## src/rtl/pll_lock_reset_pkg.sv

```systemverilog
// Shared types and constants for the PLL lock / reset sequencer.
package pll_lock_reset_pkg;

  typedef enum logic [2:0] {
    StWaitLock  = 3'd0,
    StStabilise = 3'd1,
    StFabricUp  = 3'd2,
    StRun       = 3'd3,
    StSoftRst   = 3'd4
  } state_e;

  localparam int unsigned LOSS_CNT_W = 8;
  localparam logic [LOSS_CNT_W-1:0] LOSS_CNT_MAX = 8'd255;

endpackage

```

## src/rtl/bit_sync.sv

```systemverilog
// Single-bit multi-flop synchroniser with synchronous active-high reset; output 0 in reset.
module bit_sync #(
  parameter int unsigned SYNC_STAGES = 2
) (
  input  logic CLK,
  input  logic RESET,
  input  logic data_i,
  output logic sync_o
);

  if (SYNC_STAGES < 2) begin : g_bad_stages
    $error("bit_sync: SYNC_STAGES must be >= 2");
  end

  logic [SYNC_STAGES-1:0] sync_q;

  always_ff @(posedge CLK) begin
    if (RESET) begin
      sync_q <= '0;
    end else begin
      sync_q <= {sync_q[SYNC_STAGES-2:0], data_i};
    end
  end

  assign sync_o = sync_q[SYNC_STAGES-1];

endmodule

```

## src/rtl/pll_lock_reset_sequencer.sv

```systemverilog
// Filters the CCC LOCK flag and sequences fabric and core resets, with core-only soft reset.
module pll_lock_reset_sequencer
  import pll_lock_reset_pkg::*;
#(
  parameter int unsigned SYNC_STAGES   = 2,
  parameter int unsigned STABLE_CYCLES = 1024,
  parameter int unsigned CORE_DELAY    = 64,
  parameter int unsigned SOFT_CYCLES   = 16,
  parameter int unsigned CNT_W         = 16
) (
  input  logic                  CLK,
  input  logic                  RESET,
  input  logic                  LOCK,
  input  logic                  SOFT_RESET_REQ,
  output logic                  FABRIC_RESET_N,
  output logic                  CORE_RESET_N,
  output logic                  PLL_READY,
  output logic [LOSS_CNT_W-1:0] LOCK_LOSS_COUNT
);

  localparam int unsigned MaxA = (STABLE_CYCLES > CORE_DELAY) ? STABLE_CYCLES : CORE_DELAY;
  localparam int unsigned MaxCycles = (MaxA > SOFT_CYCLES) ? MaxA : SOFT_CYCLES;
  localparam bit CntTooSmall = (CNT_W == 0) ||
                               ((CNT_W < 32) && (64'(MaxCycles) > ((64'd1 << CNT_W) - 64'd1)));

  if (SYNC_STAGES < 2) begin : g_bad_sync
    $error("pll_lock_reset_sequencer: SYNC_STAGES must be >= 2");
  end
  if (STABLE_CYCLES < 1 || CORE_DELAY < 1 || SOFT_CYCLES < 1) begin : g_bad_cycles
    $error("pll_lock_reset_sequencer: cycle parameters must be >= 1");
  end
  if (CntTooSmall) begin : g_bad_cnt
    $error("pll_lock_reset_sequencer: CNT_W too small for the cycle parameters");
  end

  localparam logic [CNT_W-1:0] StableLast = CNT_W'(STABLE_CYCLES - 1);
  localparam logic [CNT_W-1:0] CoreLast   = CNT_W'(CORE_DELAY - 1);
  localparam logic [CNT_W-1:0] SoftLast   = CNT_W'(SOFT_CYCLES - 1);

  logic                  lock_s;
  state_e                state_q, state_d;
  logic [CNT_W-1:0]      cnt_q, cnt_d;
  logic                  lock_lost;
  logic                  fabric_rst_n_q, fabric_rst_n_d;
  logic                  core_rst_n_q, core_rst_n_d;
  logic                  ready_q, ready_d;
  logic [LOSS_CNT_W-1:0] loss_q, loss_d;

  bit_sync #(
    .SYNC_STAGES(SYNC_STAGES)
  ) u_lock_sync (
    .CLK    (CLK),
    .RESET  (RESET),
    .data_i (LOCK),
    .sync_o (lock_s)
  );

  always_ff @(posedge CLK) begin
    if (RESET) begin
      state_q <= StWaitLock;
      cnt_q   <= '0;
    end else begin
      state_q <= state_d;
      cnt_q   <= cnt_d;
    end
  end

  // Lock loss outranks everything once the fabric is up, including a soft request.
  always_comb begin
    state_d   = state_q;
    cnt_d     = cnt_q;
    lock_lost = 1'b0;
    unique case (state_q)
      StWaitLock: begin
        if (lock_s) begin
          state_d = StStabilise;
          cnt_d   = '0;
        end
      end
      StStabilise: begin
        if (!lock_s) begin
          state_d = StWaitLock;
          cnt_d   = '0;
        end else if (cnt_q == StableLast) begin
          state_d = StFabricUp;
          cnt_d   = '0;
        end else begin
          cnt_d = cnt_q + CNT_W'(1);
        end
      end
      StFabricUp: begin
        if (!lock_s) begin
          state_d   = StWaitLock;
          cnt_d     = '0;
          lock_lost = 1'b1;
        end else if (cnt_q == CoreLast) begin
          state_d = StRun;
          cnt_d   = '0;
        end else begin
          cnt_d = cnt_q + CNT_W'(1);
        end
      end
      StRun: begin
        if (!lock_s) begin
          state_d   = StWaitLock;
          cnt_d     = '0;
          lock_lost = 1'b1;
        end else if (SOFT_RESET_REQ) begin
          state_d = StSoftRst;
          cnt_d   = '0;
        end
      end
      StSoftRst: begin
        if (!lock_s) begin
          state_d   = StWaitLock;
          cnt_d     = '0;
          lock_lost = 1'b1;
        end else if (cnt_q == SoftLast) begin
          state_d = StRun;
          cnt_d   = '0;
        end else begin
          cnt_d = cnt_q + CNT_W'(1);
        end
      end
      default: begin
        state_d = StWaitLock;
        cnt_d   = '0;
      end
    endcase
  end

  // Output registers are loaded from the next state so every output is a plain flop.
  always_comb begin
    fabric_rst_n_d = (state_d == StFabricUp) || (state_d == StRun) || (state_d == StSoftRst);
    core_rst_n_d   = (state_d == StRun);
    ready_d        = fabric_rst_n_d;
    loss_d         = loss_q;
    if (lock_lost && (loss_q != LOSS_CNT_MAX)) begin
      loss_d = loss_q + 8'd1;
    end
  end

  always_ff @(posedge CLK) begin
    if (RESET) begin
      fabric_rst_n_q <= 1'b0;
      core_rst_n_q   <= 1'b0;
      ready_q        <= 1'b0;
      loss_q         <= '0;
    end else begin
      fabric_rst_n_q <= fabric_rst_n_d;
      core_rst_n_q   <= core_rst_n_d;
      ready_q        <= ready_d;
      loss_q         <= loss_d;
    end
  end

  assign FABRIC_RESET_N  = fabric_rst_n_q;
  assign CORE_RESET_N    = core_rst_n_q;
  assign PLL_READY       = ready_q;
  assign LOCK_LOSS_COUNT = loss_q;

endmodule

```

## config.mk

```make
export PLATFORM = ihp-sg13g2
export DESIGN_NAME = pll_lock_reset_sequencer
export DESIGN_NICKNAME = d
export VERILOG_FILES = /design/src/rtl/pll_lock_reset_pkg.sv /design/src/rtl/bit_sync.sv /design/src/rtl/pll_lock_reset_sequencer.sv
export SDC_FILE = /design/constraint.sdc
export NUM_CORES = 1
export LEC_CHECK = 0
export CORE_MARGIN = 20
export CORE_UTILIZATION = 53
export CTS_CLUSTER_SIZE = 6
export DETAILED_ROUTE_END_ITERATION = 8
export DONT_BUFFER_PORTS = 1
export GPL_TIMING_DRIVEN = 0
export HOLD_SLACK_MARGIN = 0.06
export PLACE_DENSITY = 0.71
export SETUP_SLACK_MARGIN = 0.2
export SKIP_CTS_REPAIR_TIMING = 1
export SYNTH_ARGS = -nofsm -noshare
export SYNTH_HDL_FRONTEND = slang
export SYNTH_SLANG_ARGS = --single-unit
```

## constraint.sdc

```tcl
create_clock -name CLK -period 1.5 [get_ports CLK]
set_input_delay 0.225 -clock CLK [delete_from_list [all_inputs] [get_ports CLK]]
set_output_delay 0.225 -clock CLK [all_outputs]
set_load 0.02 [all_outputs]
```

## ihp-sg13g2_excerpts/config.mk

```make
# From ihp-sg13g2/config.mk (excerpt)
# The design's config.mk overrides what is set with ?=.
export DONT_USE_CELLS += \
sg13g2_lgcp_1 \
sg13g2_sighold \
sg13g2_slgcp_1 \
sg13g2_dfrbp_2
export IO_PLACER_V ?= Metal2
export IO_PLACER_H ?= Metal3
export CORE_MARGIN ?= 17.5
export PLACE_DENSITY ?= 0.65
export MIN_ROUTING_LAYER    ?= Metal2
export MAX_ROUTING_LAYER    ?= Metal5
```

## ihp-sg13g2_excerpts/tech.lef

```lef
# From ihp-sg13g2/lef/sg13g2_tech.lef (excerpt)
LAYER Metal1
  TYPE ROUTING ;
  DIRECTION HORIZONTAL ;
  PITCH 0.42 ;
  WIDTH 0.16 ;
END Metal1
LAYER Metal2
  TYPE ROUTING ;
  DIRECTION VERTICAL ;
  PITCH 0.48 ;
  WIDTH 0.20 ;
END Metal2
LAYER Metal3
  TYPE ROUTING ;
  DIRECTION HORIZONTAL ;
  PITCH 0.42 ;
  WIDTH 0.20 ;
END Metal3
LAYER Metal4
  TYPE ROUTING ;
  DIRECTION VERTICAL ;
  PITCH 0.48 ;
  WIDTH 0.20 ;
END Metal4
LAYER Metal5
  TYPE ROUTING ;
  DIRECTION HORIZONTAL ;
  PITCH 0.42 ;
  WIDTH 0.20 ;
END Metal5
# From ihp-sg13g2/lef/sg13g2_stdcell.lef (excerpt)
SITE CoreSite
  CLASS CORE ;
  SIZE 0.48 BY 3.78 ;
END CoreSite
```

## ihp-sg13g2_excerpts/setRC.tcl

```tcl
# From ihp-sg13g2/setRC.tcl (excerpt)
# kohm/um and pF/um, for estimates until the routed wires are extracted.
set_layer_rc -layer Metal2 -resistance 2.53519E-03 -capacitance 1.69121E-04
set_layer_rc -layer Metal3 -resistance 1.54329E-03 -capacitance 1.82832E-04
set_layer_rc -layer Metal4 -resistance 6.31424E-04 -capacitance 1.66454E-04
set_layer_rc -layer Metal5 -resistance 6.84051E-04 -capacitance 8.57431E-05
set_wire_rc -signal -resistance 2.07259E-03 -capacitance 1.73072E-04
set_wire_rc -clock -resistance 2.48603E-03 -capacitance 1.44812E-04
```

## ihp-sg13g2_excerpts/cells.lib

```liberty
/* Parts of the Liberty data used for synthesis and timing (excerpt, values as in the source). It
   holds, for a selection of cell families, the type with the most total area after synthesis of run
   1. It also covers part of the worst setup path after layout of run 1. Delay tables are given for
   some arcs of that path. Other cells, attributes and tables are omitted. */
/* ihp-sg13g2/lib/sg13g2_stdcell_typ_1p20V_25C.lib */
library (sg13g2_stdcell_typ_1p20V_25C) {
  delay_model : table_lookup;
  capacitive_load_unit (1,pf);
  leakage_power_unit : "1pW";
  time_unit : "1ns";
  voltage_unit : "1V";
  nom_temperature : 25;
  nom_voltage : 1.2;
  operating_conditions (sg13g2_stdcell_typ_1p20V_25C) {
    process : 1;
    temperature : 25;
    voltage : 1.2;
  }
  lu_table_template (TIMING_DELAY_7x7ds1) {
    variable_1 : input_net_transition;
    variable_2 : total_output_net_capacitance;
  }
  cell (sg13g2_a21oi_1) {
    area : 9.072;
    cell_leakage_power : 114.477;
    pin (Y) {
      direction : "output";
      function : "!((A1*A2)+B1)";
      max_capacitance : 0.3;
    }
    pin (A1) {
      direction : "input";
      capacitance : 0.00301392;
    }
    pin (A2) {
      direction : "input";
      capacitance : 0.00304949;
    }
    pin (B1) {
      direction : "input";
      capacitance : 0.00287829;
    }
  }
  cell (sg13g2_buf_4) {
    area : 14.5152;
    pin (X) {
      direction : "output";
      function : "A";
      max_capacitance : 1.2;
      timing () {
        related_pin : "A";
        timing_sense : positive_unate;
        timing_type : combinational;
        cell_fall (TIMING_DELAY_7x7ds1) {
          index_1 ("0.0186, 0.0966, 0.174, 0.3294, 0.6408, 1.263, 2.5074");
          index_2 ("0.001, 0.0936, 0.156, 0.2592, 0.432, 0.72, 1.2");
          values ( \
            "0.0624446, 0.126646, 0.162059, 0.219971, 0.3164, 0.47678, 0.744084", \
            "0.0998451, 0.165055, 0.200625, 0.258456, 0.354944, 0.515315, 0.782426", \
            "0.124525, 0.191821, 0.227359, 0.285247, 0.381483, 0.541902, 0.809068", \
            "0.159644, 0.231784, 0.267445, 0.325087, 0.421314, 0.581694, 0.848629", \
            "0.206049, 0.287523, 0.324136, 0.381138, 0.476863, 0.636349, 0.903047", \
            "0.260422, 0.356317, 0.393672, 0.451581, 0.546171, 0.704788, 0.970741", \
            "0.316414, 0.433542, 0.476436, 0.536923, 0.632485, 0.792146, 1.05667" \
          );
        }
      }
    }
    pin (A) {
      direction : "input";
      capacitance : 0.00370215;
    }
  }
  cell (sg13g2_dfrbpq_1) {
    area : 48.9888;
    cell_leakage_power : 510.516;
    pin (Q) {
      direction : "output";
      function : "IQ";
      max_capacitance : 0.3;
    }
    pin (CLK) {
      direction : "input";
      capacitance : 0.00276968;
    }
    pin (D) {
      direction : "input";
      capacitance : 0.00141962;
    }
    pin (RESET_B) {
      direction : "input";
      capacitance : 0.00508666;
    }
    ff (IQ,IQN) {
      clear : "RESET_B'";
      clocked_on : "CLK";
      next_state : "D";
    }
  }
  cell (sg13g2_nor2_1) {
    area : 7.2576;
    cell_leakage_power : 82.9235;
    pin (Y) {
      direction : "output";
      function : "!(A+B)";
      max_capacitance : 0.3;
    }
    pin (A) {
      direction : "input";
      capacitance : 0.00304068;
    }
    pin (B) {
      direction : "input";
      capacitance : 0.00291906;
    }
  }
  cell (sg13g2_nor2b_2) {
    area : 12.7008;
    pin (Y) {
      direction : "output";
      function : "!(A+!B_N)";
      max_capacitance : 0.6;
      timing () {
        related_pin : "B_N";
        timing_sense : positive_unate;
        timing_type : combinational;
        cell_fall (TIMING_DELAY_7x7ds1) {
          index_1 ("0.0186, 0.0966, 0.174, 0.3294, 0.6408, 1.263, 2.5074");
          index_2 ("0.001, 0.0468, 0.078, 0.1296, 0.216, 0.36, 0.6");
          values ( \
            "0.0700496, 0.129777, 0.165906, 0.225027, 0.323606, 0.48757, 0.760409", \
            "0.10684, 0.167617, 0.203814, 0.262942, 0.361491, 0.525297, 0.798196", \
            "0.131482, 0.193655, 0.229943, 0.288948, 0.387458, 0.551188, 0.823979", \
            "0.167015, 0.232196, 0.268586, 0.327501, 0.425947, 0.58955, 0.86224", \
            "0.215332, 0.287361, 0.323522, 0.382323, 0.480558, 0.643812, 0.916196", \
            "0.274089, 0.357559, 0.395418, 0.454866, 0.552959, 0.715062, 0.986886", \
            "0.34411, 0.448151, 0.490401, 0.55192, 0.649445, 0.813403, 1.08365" \
          );
        }
      }
    }
    pin (A) {
      direction : "input";
      capacitance : 0.00567165;
    }
    pin (B_N) {
      direction : "input";
      capacitance : 0.00268047;
    }
  }
  cell (sg13g2_o21ai_1) {
    area : 9.072;
    cell_leakage_power : 126.64;
    pin (Y) {
      direction : "output";
      function : "!((A1+A2)*B1)";
      max_capacitance : 0.3;
    }
    pin (A1) {
      direction : "input";
      capacitance : 0.00337155;
    }
    pin (A2) {
      direction : "input";
      capacitance : 0.0033406;
    }
    pin (B1) {
      direction : "input";
      capacitance : 0.00320963;
    }
  }
  cell (sg13g2_or3_1) {
    area : 12.7008;
    pin (X) {
      direction : "output";
      function : "(A+B+C)";
      max_capacitance : 0.3;
      timing () {
        related_pin : "A";
        timing_sense : positive_unate;
        timing_type : combinational;
        cell_fall (TIMING_DELAY_7x7ds1) {
          index_1 ("0.0186, 0.0966, 0.174, 0.3294, 0.6408, 1.263, 2.5074");
          index_2 ("0.001, 0.0234, 0.039, 0.0648, 0.108, 0.18, 0.3");
          values ( \
            "0.132965, 0.207909, 0.245782, 0.305111, 0.401713, 0.561634, 0.828192", \
            "0.159973, 0.235072, 0.273302, 0.332383, 0.429097, 0.589222, 0.855583", \
            "0.178827, 0.255109, 0.293378, 0.352727, 0.449475, 0.60967, 0.876495", \
            "0.206622, 0.286128, 0.324857, 0.384753, 0.481679, 0.642128, 0.908467", \
            "0.24427, 0.330144, 0.37013, 0.430836, 0.528326, 0.689079, 0.955634", \
            "0.289258, 0.387902, 0.430569, 0.492616, 0.591322, 0.751431, 1.01868", \
            "0.342983, 0.462711, 0.511699, 0.57969, 0.682165, 0.843963, 1.11106" \
          );
        }
      }
    }
    pin (A) {
      direction : "input";
      capacitance : 0.00259423;
    }
    pin (B) {
      direction : "input";
      capacitance : 0.00252763;
    }
    pin (C) {
      direction : "input";
      capacitance : 0.00240308;
    }
  }
}
```

The excerpt's cells in the synthesized netlist of run 1.
Cells by type: dfrbpq_1 (number 31, total area 1518.7 um^2); o21ai_1 (number 24, total area 217.7 um^2); nor2_1 (number 19, total area 137.9 um^2); a21oi_1 (number 15, total area 136.1 um^2); or3_1 (number 8, total area 101.6 um^2); buf_4 (number 5, total area 72.6 um^2); other types (30) (number 110, total area 1239.2 um^2); total (number 212, total area 3423.7 um^2).

Cell delays on the worst setup path of the routed design of run 1. Loads are pin plus wire capacitance. Wire resistance can move a delay away from a plain table lookup.

Path kind: register to register. Clock arrival at the launching flip-flop: 0.2202 ns.

Arcs: dfrbpq_2 (arc CLK -> Q, edges rise -> fall, input wire delay 0.0000 ns, input transition 0.0349 ns, load capacitance 0.0220 pF, cell delay 0.2032 ns, output arrival 0.4233 ns); buf_16 (arc A -> X, edges fall -> fall, input wire delay 0.0002 ns, input transition 0.0463 ns, load capacitance 0.0242 pF, cell delay 0.0804 ns, output arrival 0.5039 ns); buf_16 (arc A -> X, edges fall -> fall, input wire delay 0.0005 ns, input transition 0.0214 ns, load capacitance 0.0376 pF, cell delay 0.0709 ns, output arrival 0.5752 ns); nor2b_2 (arc B_N -> Y, edges fall -> fall, input wire delay 0.0003 ns, input transition 0.0228 ns, load capacitance 0.0047 pF, cell delay 0.0768 ns, output arrival 0.6523 ns); a22oi_1 (arc B2 -> Y, edges fall -> rise, input wire delay 0.0000 ns, input transition 0.0252 ns, load capacitance 0.0052 pF, cell delay 0.0763 ns, output arrival 0.7286 ns); buf_4 (arc A -> X, edges rise -> rise, input wire delay 0.0000 ns, input transition 0.0829 ns, load capacitance 0.0260 pF, cell delay 0.1257 ns, output arrival 0.8544 ns); o21ai_1 (arc A1 -> Y, edges rise -> fall, input wire delay 0.0008 ns, input transition 0.0436 ns, load capacitance 0.0074 pF, cell delay 0.0829 ns, output arrival 0.9380 ns); buf_4 (arc A -> X, edges fall -> fall, input wire delay 0.0000 ns, input transition 0.0640 ns, load capacitance 0.0175 pF, cell delay 0.0957 ns, output arrival 1.0338 ns); buf_8 (arc A -> X, edges fall -> fall, input wire delay 0.0001 ns, input transition 0.0290 ns, load capacitance 0.0361 pF, cell delay 0.0802 ns, output arrival 1.1141 ns); or3_1 (arc A -> X, edges fall -> fall, input wire delay 0.0006 ns, input transition 0.0284 ns, load capacitance 0.0089 pF, cell delay 0.1626 ns, output arrival 1.2773 ns); a21oi_2 (arc A2 -> Y, edges fall -> rise, input wire delay 0.0001 ns, input transition 0.0504 ns, load capacitance 0.0040 pF, cell delay 0.0712 ns, output arrival 1.3486 ns).

Arrival time: 1.3487 ns. Required time: 1.6009 ns. Slack: 0.2522 ns.

==> flow_summary.html, run 1 <==
<table>
<tr><th>Metric</th><th>Value</th></tr>
<tr><th colspan="2">Power and ir drop</th></tr>
<tr><td>Leakage power summed over all cells</td><td>144 nW</td></tr>
<tr><td>Switching portion of total power</td><td>0.145</td></tr>
<tr><td>Total power density per cell area</td><td>392 nW/um2</td></tr>
<tr><td>Comb power frac</td><td>0.040</td></tr>
<tr><td>Part of the total power dissipated in the clock network</td><td>0.256</td></tr>
<tr><td>Peak supply drop</td><td>5.17 mV</td></tr>
<tr><td>Total Power</td><td>0.00160 W</td></tr>
<tr><td>Switching power total</td><td>0.000233 W</td></tr>
<tr><td>Internal portion of total power</td><td>0.00137 W</td></tr>
<tr><td>Sequential share of power</td><td>0.704</td></tr>
<tr><th colspan="2">Detailed routing</th></tr>
<tr><td>Overall routed net length</td><td>6.29 mm</td></tr>
<tr><td>Number of detailed-routing iterations run before antenna repair</td><td>4</td></tr>
<tr><td>DRC</td><td>0</td></tr>
<tr><td>Vias per cell</td><td>6.06</td></tr>
<tr><td>DRT iter0 DRCs</td><td>115</td></tr>
<tr><td>Routed via count</td><td>1684</td></tr>
<tr><td>Antenna viol nets, final</td><td>0</td></tr>
<tr><td>Post-detailed-route wirelength per cell</td><td>22.6 um</td></tr>
<tr><th colspan="2">Global route</th></tr>
<tr><td>All-layer global routing usage</td><td>0.0608</td></tr>
<tr><td>Remaining global-route overflow</td><td>0</td></tr>
<tr><td>Number of antenna violations at the first check in global routing</td><td>0</td></tr>
<tr><td>Maximum number of pins on one net before global-route repair</td><td>9</td></tr>
<tr><td>Wire length of the first global-routing pass</td><td>9.43 mm</td></tr>
<tr><td>Number of global-route vias before repair</td><td>1519</td></tr>
<tr><th colspan="2">Setup path</th></tr>
<tr><td>Critical path class</td><td>flop to flop</td></tr>
<tr><td>R2R cell count</td><td>10</td></tr>
<tr><td>Critical path startpoint</td><td>state_q[1]</td></tr>
<tr><td>Endpoint of the most critical register-to-register path</td><td>cnt_q[7]</td></tr>
<tr><td>Arrival time at the worst endpoint</td><td>1.35 ns</td></tr>
<tr><td>Worst EP required</td><td>1.60 ns</td></tr>
<tr><td>RR Startpoint</td><td>state_q[1]</td></tr>
<tr><td>Critical path launch point type</td><td>flop</td></tr>
<tr><td>Total buffers and inverters traversed by the critical path</td><td>5</td></tr>
<tr><td>Termination of the worst setup path</td><td>cnt_q[7]</td></tr>
<tr><td>Critical Path Stages</td><td>10</td></tr>
<tr><td>Crit path max-delay family</td><td>buffers and inverters</td></tr>
<tr><td>Endpoint type of the worst setup path</td><td>flop</td></tr>
<tr><td>Cell at the slowest stage of the critical path</td><td>dfrbpq_2</td></tr>
<tr><td>Slack of the worst reg-to-reg path</td><td>0.25 ns</td></tr>
<tr><td>Cells along the critical path</td><td>buf_16 &gt; buf_16 &gt; nor2b_2 &gt; a22oi_1 &gt; buf_4 &gt; o21ai_1 &gt; buf_4 &gt; buf_8 &gt; or3_1 &gt; a21oi_2</td></tr>
<tr><td>Critical path's largest stage delay</td><td>0.20 ns</td></tr>
<tr><td>Crit-path max FO</td><td>8</td></tr>
<tr><th colspan="2">Floorplan</th></tr>
<tr><td>Top Ports</td><td>15</td></tr>
<tr><td>Floorplan core area</td><td>6060 um2</td></tr>
<tr><td>Initial Utilization</td><td>0.565</td></tr>
<tr><td>Chip height</td><td>120 um</td></tr>
<tr><td>Die Outline Area</td><td>14500 um2</td></tr>
<tr><td>Core Rows</td><td>20</td></tr>
<tr><td>Die Span X</td><td>120 um</td></tr>
<tr><td>Tap Cells</td><td>0</td></tr>
<tr><th colspan="2">Clock network</th></tr>
<tr><td>TritonCTS clock tree</td><td>built</td></tr>
<tr><td>Clk Tree Root Cell</td><td>buf_4</td></tr>
<tr><td>CTS H-tree lvls</td><td>3</td></tr>
<tr><td>Clock latency at the later pin of the worst-skew pair</td><td>0.22 ns</td></tr>
<tr><td>Sinks on Clock Net</td><td>31</td></tr>
<tr><td>Clock slew at the register clock pins of the worst setup and hold paths</td><td>0.03 ns</td></tr>
<tr><td>Number of buffers created by CTS</td><td>9</td></tr>
<tr><td>Deepest clock path buffer count</td><td>2</td></tr>
<tr><th colspan="2">Hold path</th></tr>
<tr><td>Worst min-delay path category</td><td>input pin to flop</td></tr>
<tr><td>Hold-critical path depth</td><td>1</td></tr>
<tr><th colspan="2">Timing</th></tr>
<tr><td>Final min period</td><td>1.25 ns</td></tr>
<tr><td>Max Clock Freq</td><td>801 MHz</td></tr>
<tr><td>Max-fanout violation count</td><td>0</td></tr>
<tr><td>Least-Margin Pin Slew</td><td>0.275 ns</td></tr>
<tr><td>Clock skew</td><td>0.00514 ns</td></tr>
<tr><td>Max Slew Vio Count</td><td>0</td></tr>
<tr><td>Count of final hold-check violations</td><td>0</td></tr>
<tr><td>RSZ-0062 raised after global routing</td><td>true</td></tr>
<tr><td>Setup TNS</td><td>0 ns</td></tr>
<tr><td>Setup violations, final</td><td>0</td></tr>
<tr><td>Worst Hold Slack</td><td>0.0968 ns</td></tr>
<tr><td>Remaining max-slew budget at the tightest pin</td><td>0.890</td></tr>
<tr><td>Post-route clock period utilization</td><td>0.832</td></tr>
<tr><th colspan="2">Finish</th></tr>
<tr><td>Proportion of layout cells with a drive suffix above 1</td><td>0.155</td></tr>
<tr><td>Nets@finish</td><td>283</td></tr>
<tr><td>Diode insertion count for antenna repair</td><td>0</td></tr>
<tr><td>Area growth from synthesis to layout</td><td>19.3%</td></tr>
<tr><th colspan="2">Outcome</th></tr>
<tr><td>Status</td><td>complete, no violations</td></tr>
<tr><th colspan="2">Yosys</th></tr>
<tr><td>Distinct cell type count of the synthesized netlist</td><td>36</td></tr>
<tr><td>Post-synth design cell area</td><td>3420 um2</td></tr>
<tr><td>Avg Synthesized Cell Area</td><td>16.1 um2</td></tr>
<tr><td>Primary flip-flop cell chosen by synthesis mapping</td><td>dfrbpq_1</td></tr>
<tr><td>Post-synthesis sequential element count</td><td>31</td></tr>
<tr><td>Post-synthesis sequential area ratio</td><td>0.444</td></tr>
<tr><td>Number of warnings issued by yosys</td><td>1</td></tr>
<tr><td>Post-synthesis instance total</td><td>212</td></tr>
<tr><th colspan="2">Placed design</th></tr>
<tr><td>Final estimated routing congestion in global placement</td><td>0.478</td></tr>
<tr><td>IO buf count</td><td>0</td></tr>
<tr><td>DP HPWL</td><td>4.70 mm</td></tr>
<tr><th colspan="2">Job</th></tr>
<tr><td>Maximum capacitance violations</td><td>0</td></tr>
</table>
==> kinds of logic (layout without fill, tap and decap cells) <==
group | after synthesis | after routing | synth area share
AND/OR/NAND/NOR | 100 | 100 | 0.293
AO/OA/AOI/OAI | 46 | 46 | 0.131
flip-flops | 31 | 31 | 0.444
buffers and inverters | 20 | 56 | 0.0694
XOR/XNOR | 13 | 13 | 0.0551
other | 1 | 31 | 0.00212
multiplexers | 1 | 1 | 0.00530
==> final cells by class <==
type,instances,area (um2)
multi-input cells,160,1680
fillers,307,1980
flip-flops and latches,31,1520
inverters,9,50.8
repair buffers,26,283
tie cells,31,225
clock buffers,9,131
plain buffers,11,187
clock inverters,1,5.44
==> routing by layer <==
layer | global-route usage | vias to the layer above | wire [um]
Metal2 | 0.173 | 755 | 3600
Metal1 | - | 872 | -
Metal5 | 0 | - | 0
Metal3 | 0.0819 | 57 | 2370
Metal4 | 0 | 0 | 321
==> Yosys cell counts (4+ instances only) <==
| library cell | n | area share |
|---|---|---|
| dfrbpq_1 | 31 | 0.44 |
| o21ai_1 | 24 | 0.064 |
| nor2_1 | 19 | 0.040 |
| a21oi_1 | 15 | 0.040 |
| nand2_1 | 9 | 0.019 |
| xnor2_1 | 9 | 0.038 |
| and2_1 | 8 | 0.021 |
| inv_1 | 8 | 0.013 |
| nand3_1 | 8 | 0.021 |
| nor3_1 | 8 | 0.021 |
| or3_1 | 8 | 0.030 |
| nor4_1 | 7 | 0.022 |
| nor2b_1 | 6 | 0.016 |
| buf_4 | 5 | 0.021 |
| a21oi_2 | 4 | 0.017 |
| and4_1 | 4 | 0.017 |
| nand4_1 | 4 | 0.013 |
| or2_1 | 4 | 0.011 |
| xor2_1 | 4 | 0.017 |
==> how the worst min path moves through the flow <==
stage | startpoint | to | slack (ns)
after floorplan | u_lock_sync.sync_q[0] | u_lock_sync.sync_q[1] | 0.25
after global placement | u_lock_sync.sync_q[0] | u_lock_sync.sync_q[1] | 0.25
after detailed placement | u_lock_sync.sync_q[0] | u_lock_sync.sync_q[1] | 0.26
after CTS | LOCK | u_lock_sync.sync_q[0] | 0.09
after global routing | LOCK | u_lock_sync.sync_q[0] | 0.09
final | LOCK | u_lock_sync.sync_q[0] | 0.1
==> flip-flops by register name, summed over array words and instances (netlist names) <==
| signal | cells |
|---|---|
| u_lock_sync.sync_q | 2 |
| state_q | 3 |
| PLL_READY | 1 |
| LOCK_LOSS_COUNT | 8 |
| CORE_RESET_N | 1 |
| cnt_q | 16 |
==> placed cells by master (no fill, tap or decap), drive strengths merged, types with 9 or more instances in the layout <==
cell	Yosys	routed
dfrbpq	31	31
o21ai	24	24
a21oi	19	19
or3	9	9
tiehi	1	31
inv	9	10
nand2	9	9
buf	11	46
nor2	22	22
nor4	10	10
xnor2	9	9
==> power groups by stage <==
stage                     clock (W)  sequential [W]  combinational (W)
after floorplan                   0         0.00114          0.0000391
after global placement            0         0.00114          0.0000471
after detailed placement          0         0.00114          0.0000514
after CTS                  0.000424         0.00113          0.0000516
after global routing       0.000458         0.00113          0.0000706
final                      0.000411         0.00113          0.0000640
==> metrics by stage <==
step,utilization,area (um2),std cells,setup slack [ns]
2_1_floorplan,-,3640,242,0.438
3_3_place_gp,0.601,3640,242,0.327
3_5_place_dp,0.612,3710,251,-0.0312
4_1_cts,0.634,3840,261,-0.0356
5_1_grt,0.674,4080,278,0.190
6_report,0.674,4080,278,0.252
==> worst reg2reg max path: cells and delay by family, from the launching register on <==
family	cells	stage delay, ns
buffers and inverters	5	0.46
and+or+nand+nor	2	0.24
AOI/OAI and AO/OA	3	0.23
DFF	1	0.20
(Power assumes the default switching activity.)
==> inputs of run 2 (changes only) <==
--- a/config.mk
+++ b/config.mk
@@ -12,7 +12,7 @@
 export DONT_BUFFER_PORTS = 1
 export GPL_TIMING_DRIVEN = 0
 export HOLD_SLACK_MARGIN = 0.06
-export PLACE_DENSITY = 0.71
+export PLACE_DENSITY = 0.74
 export SETUP_SLACK_MARGIN = 0.2
 export SKIP_CTS_REPAIR_TIMING = 1
 export SYNTH_ARGS = -nofsm -noshare
==> constraint.sdc (replaced) <==
create_clock -name CLK -period 1 [get_ports CLK]
set_input_delay 0.15 -clock CLK [delete_from_list [all_inputs] [get_ports CLK]]
set_output_delay 0.15 -clock CLK [all_outputs]
set_load 0.02 [all_outputs]
==> run 2 against run 1 <==
Effect of this change:
- the flow now finishes with violations (setup timing)
- routed wire length rose by 2.7%
- critical path depth is the same
- sequential cell count stayed put
- count of clock-buffer cells in the layout increased by 6
- die area unchanged
- combinational power increased by 110%
- clock power up 73%
- via count rose by 3.7%
- sequential power grew 50%
- maximum frequency rose by 1.7%
- largest cell class unchanged
- largest power group unchanged
==> flow_summary.html, run 2 (same netlist as run 1, synthesis figures left out) <==
<table>
<tr><th>Metric</th><th>Value</th></tr>
<tr><th colspan="2">Hold path</th></tr>
<tr><td>Worst min-delay path category</td><td>input pin to flop</td></tr>
<tr><td>Hold-critical path depth</td><td>2</td></tr>
<tr><th colspan="2">Setup path</th></tr>
<tr><td>RR Startpoint</td><td>state_q[1]</td></tr>
<tr><td>Arrival time at the worst endpoint</td><td>1.34 ns</td></tr>
<tr><td>Crit-path max FO</td><td>7</td></tr>
<tr><td>Slack of the worst reg-to-reg path</td><td>-0.23 ns</td></tr>
<tr><td>Termination of the worst setup path</td><td>cnt_q[7]</td></tr>
<tr><td>R2R cell count</td><td>10</td></tr>
<tr><td>Critical path startpoint</td><td>state_q[1]</td></tr>
<tr><td>Endpoint type of the worst setup path</td><td>flop</td></tr>
<tr><td>Worst EP required</td><td>1.11 ns</td></tr>
<tr><td>Critical path launch point type</td><td>flop</td></tr>
<tr><td>Endpoint of the most critical register-to-register path</td><td>cnt_q[7]</td></tr>
<tr><td>Critical path class</td><td>flop to flop</td></tr>
<tr><th colspan="2">Global route</th></tr>
<tr><td>Wire length of the first global-routing pass</td><td>9.01 mm</td></tr>
<tr><td>Number of global-route vias before repair</td><td>1552</td></tr>
<tr><td>Number of antenna violations at the first check in global routing</td><td>0</td></tr>
<tr><td>Remaining global-route overflow</td><td>0</td></tr>
<tr><td>Maximum number of pins on one net before global-route repair</td><td>9</td></tr>
<tr><td>All-layer global routing usage</td><td>0.0572</td></tr>
<tr><th colspan="2">Job</th></tr>
<tr><td>Maximum capacitance violations</td><td>0</td></tr>
<tr><th colspan="2">Detailed routing</th></tr>
<tr><td>DRC</td><td>0</td></tr>
<tr><td>Antenna viol nets, final</td><td>0</td></tr>
<tr><td>Number of detailed-routing iterations run before antenna repair</td><td>4</td></tr>
<tr><td>Post-detailed-route wirelength per cell</td><td>20.9 um</td></tr>
<tr><td>DRT iter0 DRCs</td><td>76</td></tr>
<tr><td>Routed via count</td><td>1747</td></tr>
<tr><td>Overall routed net length</td><td>6.46 mm</td></tr>
<tr><td>Vias per cell</td><td>5.65</td></tr>
<tr><th colspan="2">Floorplan</th></tr>
<tr><td>Tap Cells</td><td>0</td></tr>
<tr><td>Chip height</td><td>120 um</td></tr>
<tr><td>Top Ports</td><td>15</td></tr>
<tr><td>Initial Utilization</td><td>0.565</td></tr>
<tr><td>Floorplan core area</td><td>6060 um2</td></tr>
<tr><td>Die Outline Area</td><td>14500 um2</td></tr>
<tr><td>Core Rows</td><td>20</td></tr>
<tr><td>Die Span X</td><td>120 um</td></tr>
<tr><th colspan="2">Clock network</th></tr>
<tr><td>CTS H-tree lvls</td><td>3</td></tr>
<tr><td>Clock slew at the register clock pins of the worst setup and hold paths</td><td>0.04 ns</td></tr>
<tr><td>Clk Tree Root Cell</td><td>buf_4</td></tr>
<tr><td>Clock latency at the later pin of the worst-skew pair</td><td>0.23 ns</td></tr>
<tr><td>Number of buffers created by CTS</td><td>9</td></tr>
<tr><td>TritonCTS clock tree</td><td>built</td></tr>
<tr><td>Sinks on Clock Net</td><td>31</td></tr>
<tr><td>Deepest clock path buffer count</td><td>2</td></tr>
<tr><th colspan="2">Timing</th></tr>
<tr><td>Max-fanout violation count</td><td>0</td></tr>
<tr><td>Clock skew</td><td>0.00587 ns</td></tr>
<tr><td>Remaining max-slew budget at the tightest pin</td><td>0.922</td></tr>
<tr><td>Least-Margin Pin Slew</td><td>0.194 ns</td></tr>
<tr><td>RSZ-0062 raised after global routing</td><td>true</td></tr>
<tr><td>Worst Hold Slack</td><td>0.0475 ns</td></tr>
<tr><td>Count of final hold-check violations</td><td>0</td></tr>
<tr><td>Post-route clock period utilization</td><td>1.23</td></tr>
<tr><td>Final setup slack of the worst path</td><td>-0.227 ns</td></tr>
<tr><td>Setup violations, final</td><td>27</td></tr>
<tr><td>Max Clock Freq</td><td>815 MHz</td></tr>
<tr><td>Final min period</td><td>1.23 ns</td></tr>
<tr><td>Max Slew Vio Count</td><td>0</td></tr>
<tr><th colspan="2">Placed design</th></tr>
<tr><td>Worst Setup Slack post-DPL</td><td>-0.465 ns</td></tr>
<tr><td>Final estimated routing congestion in global placement</td><td>0.482</td></tr>
<tr><td>IO buf count</td><td>0</td></tr>
<tr><td>DP HPWL</td><td>4.16 mm</td></tr>
<tr><th colspan="2">Outcome</th></tr>
<tr><td>Violated checks</td><td>setup timing</td></tr>
<tr><td>Status</td><td>finished, violations left</td></tr>
<tr><th colspan="2">Finish</th></tr>
<tr><td>Proportion of layout cells with a drive suffix above 1</td><td>0.288</td></tr>
<tr><td>Area growth from synthesis to layout</td><td>35.7%</td></tr>
<tr><td>Number of flip-flops under the largest register name</td><td>16</td></tr>
<tr><td>Diode insertion count for antenna repair</td><td>0</td></tr>
<tr><td>Nets@finish</td><td>308</td></tr>
<tr><td>Most flops, register</td><td>cnt_q</td></tr>
<tr><td>Top library cells by usage in the layout, fill and taps aside</td><td>40 x buf_1, 31 x tiehi, 24 x o21ai_1</td></tr>
<tr><td>Leading cell type in the layout, fill and taps excluded</td><td>buf_1</td></tr>
<tr><th colspan="2">Power and ir drop</th></tr>
<tr><td>Leakage power summed over all cells</td><td>124 nW</td></tr>
<tr><td>Total power density per cell area</td><td>547 nW/um2</td></tr>
<tr><td>Peak supply drop</td><td>10.9 mV</td></tr>
</table>
run 2: changes by cell type in the layout (fill, tap and decap cells not counted), moves of 6 or more:
| cell | before | now |
|---|---|---|
| nor4_1 | 7 | 1 |
| nor4_2 | 3 | 9 |
| dfrbpq_1 | 29 | 12 |
| buf_8 | 4 | 10 |
| dfrbpq_2 | 2 | 19 |
| buf_1 | 22 | 40 |
run 2: worst min path at each step:
stage	start	to	slack, ns
2_1_floorplan	LOCK	u_lock_sync.sync_q[0]	0.24
3_3_place_gp	LOCK	u_lock_sync.sync_q[0]	0.24
3_5_place_dp	LOCK	u_lock_sync.sync_q[0]	0.24
4_1_cts	LOCK	u_lock_sync.sync_q[0]	0.003
5_1_grt	RESET	PLL_READY	0.03
6_report	RESET	PLL_READY	0.05
run 2: report_power, final:
part	switching [W]	internal, W
sequential	0.00000476	0.00169
clock	0.000314	0.000399
combinational	0.0000686	0.0000676
run 2: layout make-up:
class / count / area [um2]
timing repair buffer: 51 / 631
clock buffer: 15 / 174
buffer: 11 / 207
tie: 31 / 225
multi-input combinational: 160 / 1800
inverter: 9 / 50.8
sequential: 31 / 1550
clock inverter: 1 / 5.44
fill: 250 / 1420
run 2: stage by stage:
step           instances  power [W]   util  instance area (um2)  setup TNS [ns]
3_5_place_dp         251    0.00179  0.627                 3800           -7.53
3_3_place_gp         242    0.00179  0.616                 3740           -1.50
5_1_grt              309    0.00263  0.766                 4640           -5.79
2_1_floorplan        242    0.00178      -                 3740         -0.0869
6_report             309    0.00254  0.766                 4640           -3.62
4_1_cts              267    0.00250  0.657                 3980           -8.02
run 2: layer usage:
layer	track usage	vias up	routed length (um)
Metal5	0	-	4
Metal1	-	927	-
Metal4	0	2	431
Metal3	0.0914	72	2570
Metal2	0.144	746	3460
run 2: worst max-delay path: stages (launching register included):
cell and delay, ns:
dfrbpq_2 0.20, buf_16 0.08, buf_16 0.07, nor2b_2 0.08, a22oi_1 0.08, buf_4 0.12
o21ai_1 0.08, buf_4 0.11, buf_8 0.07, or3_1 0.15, a21oi_2 0.07
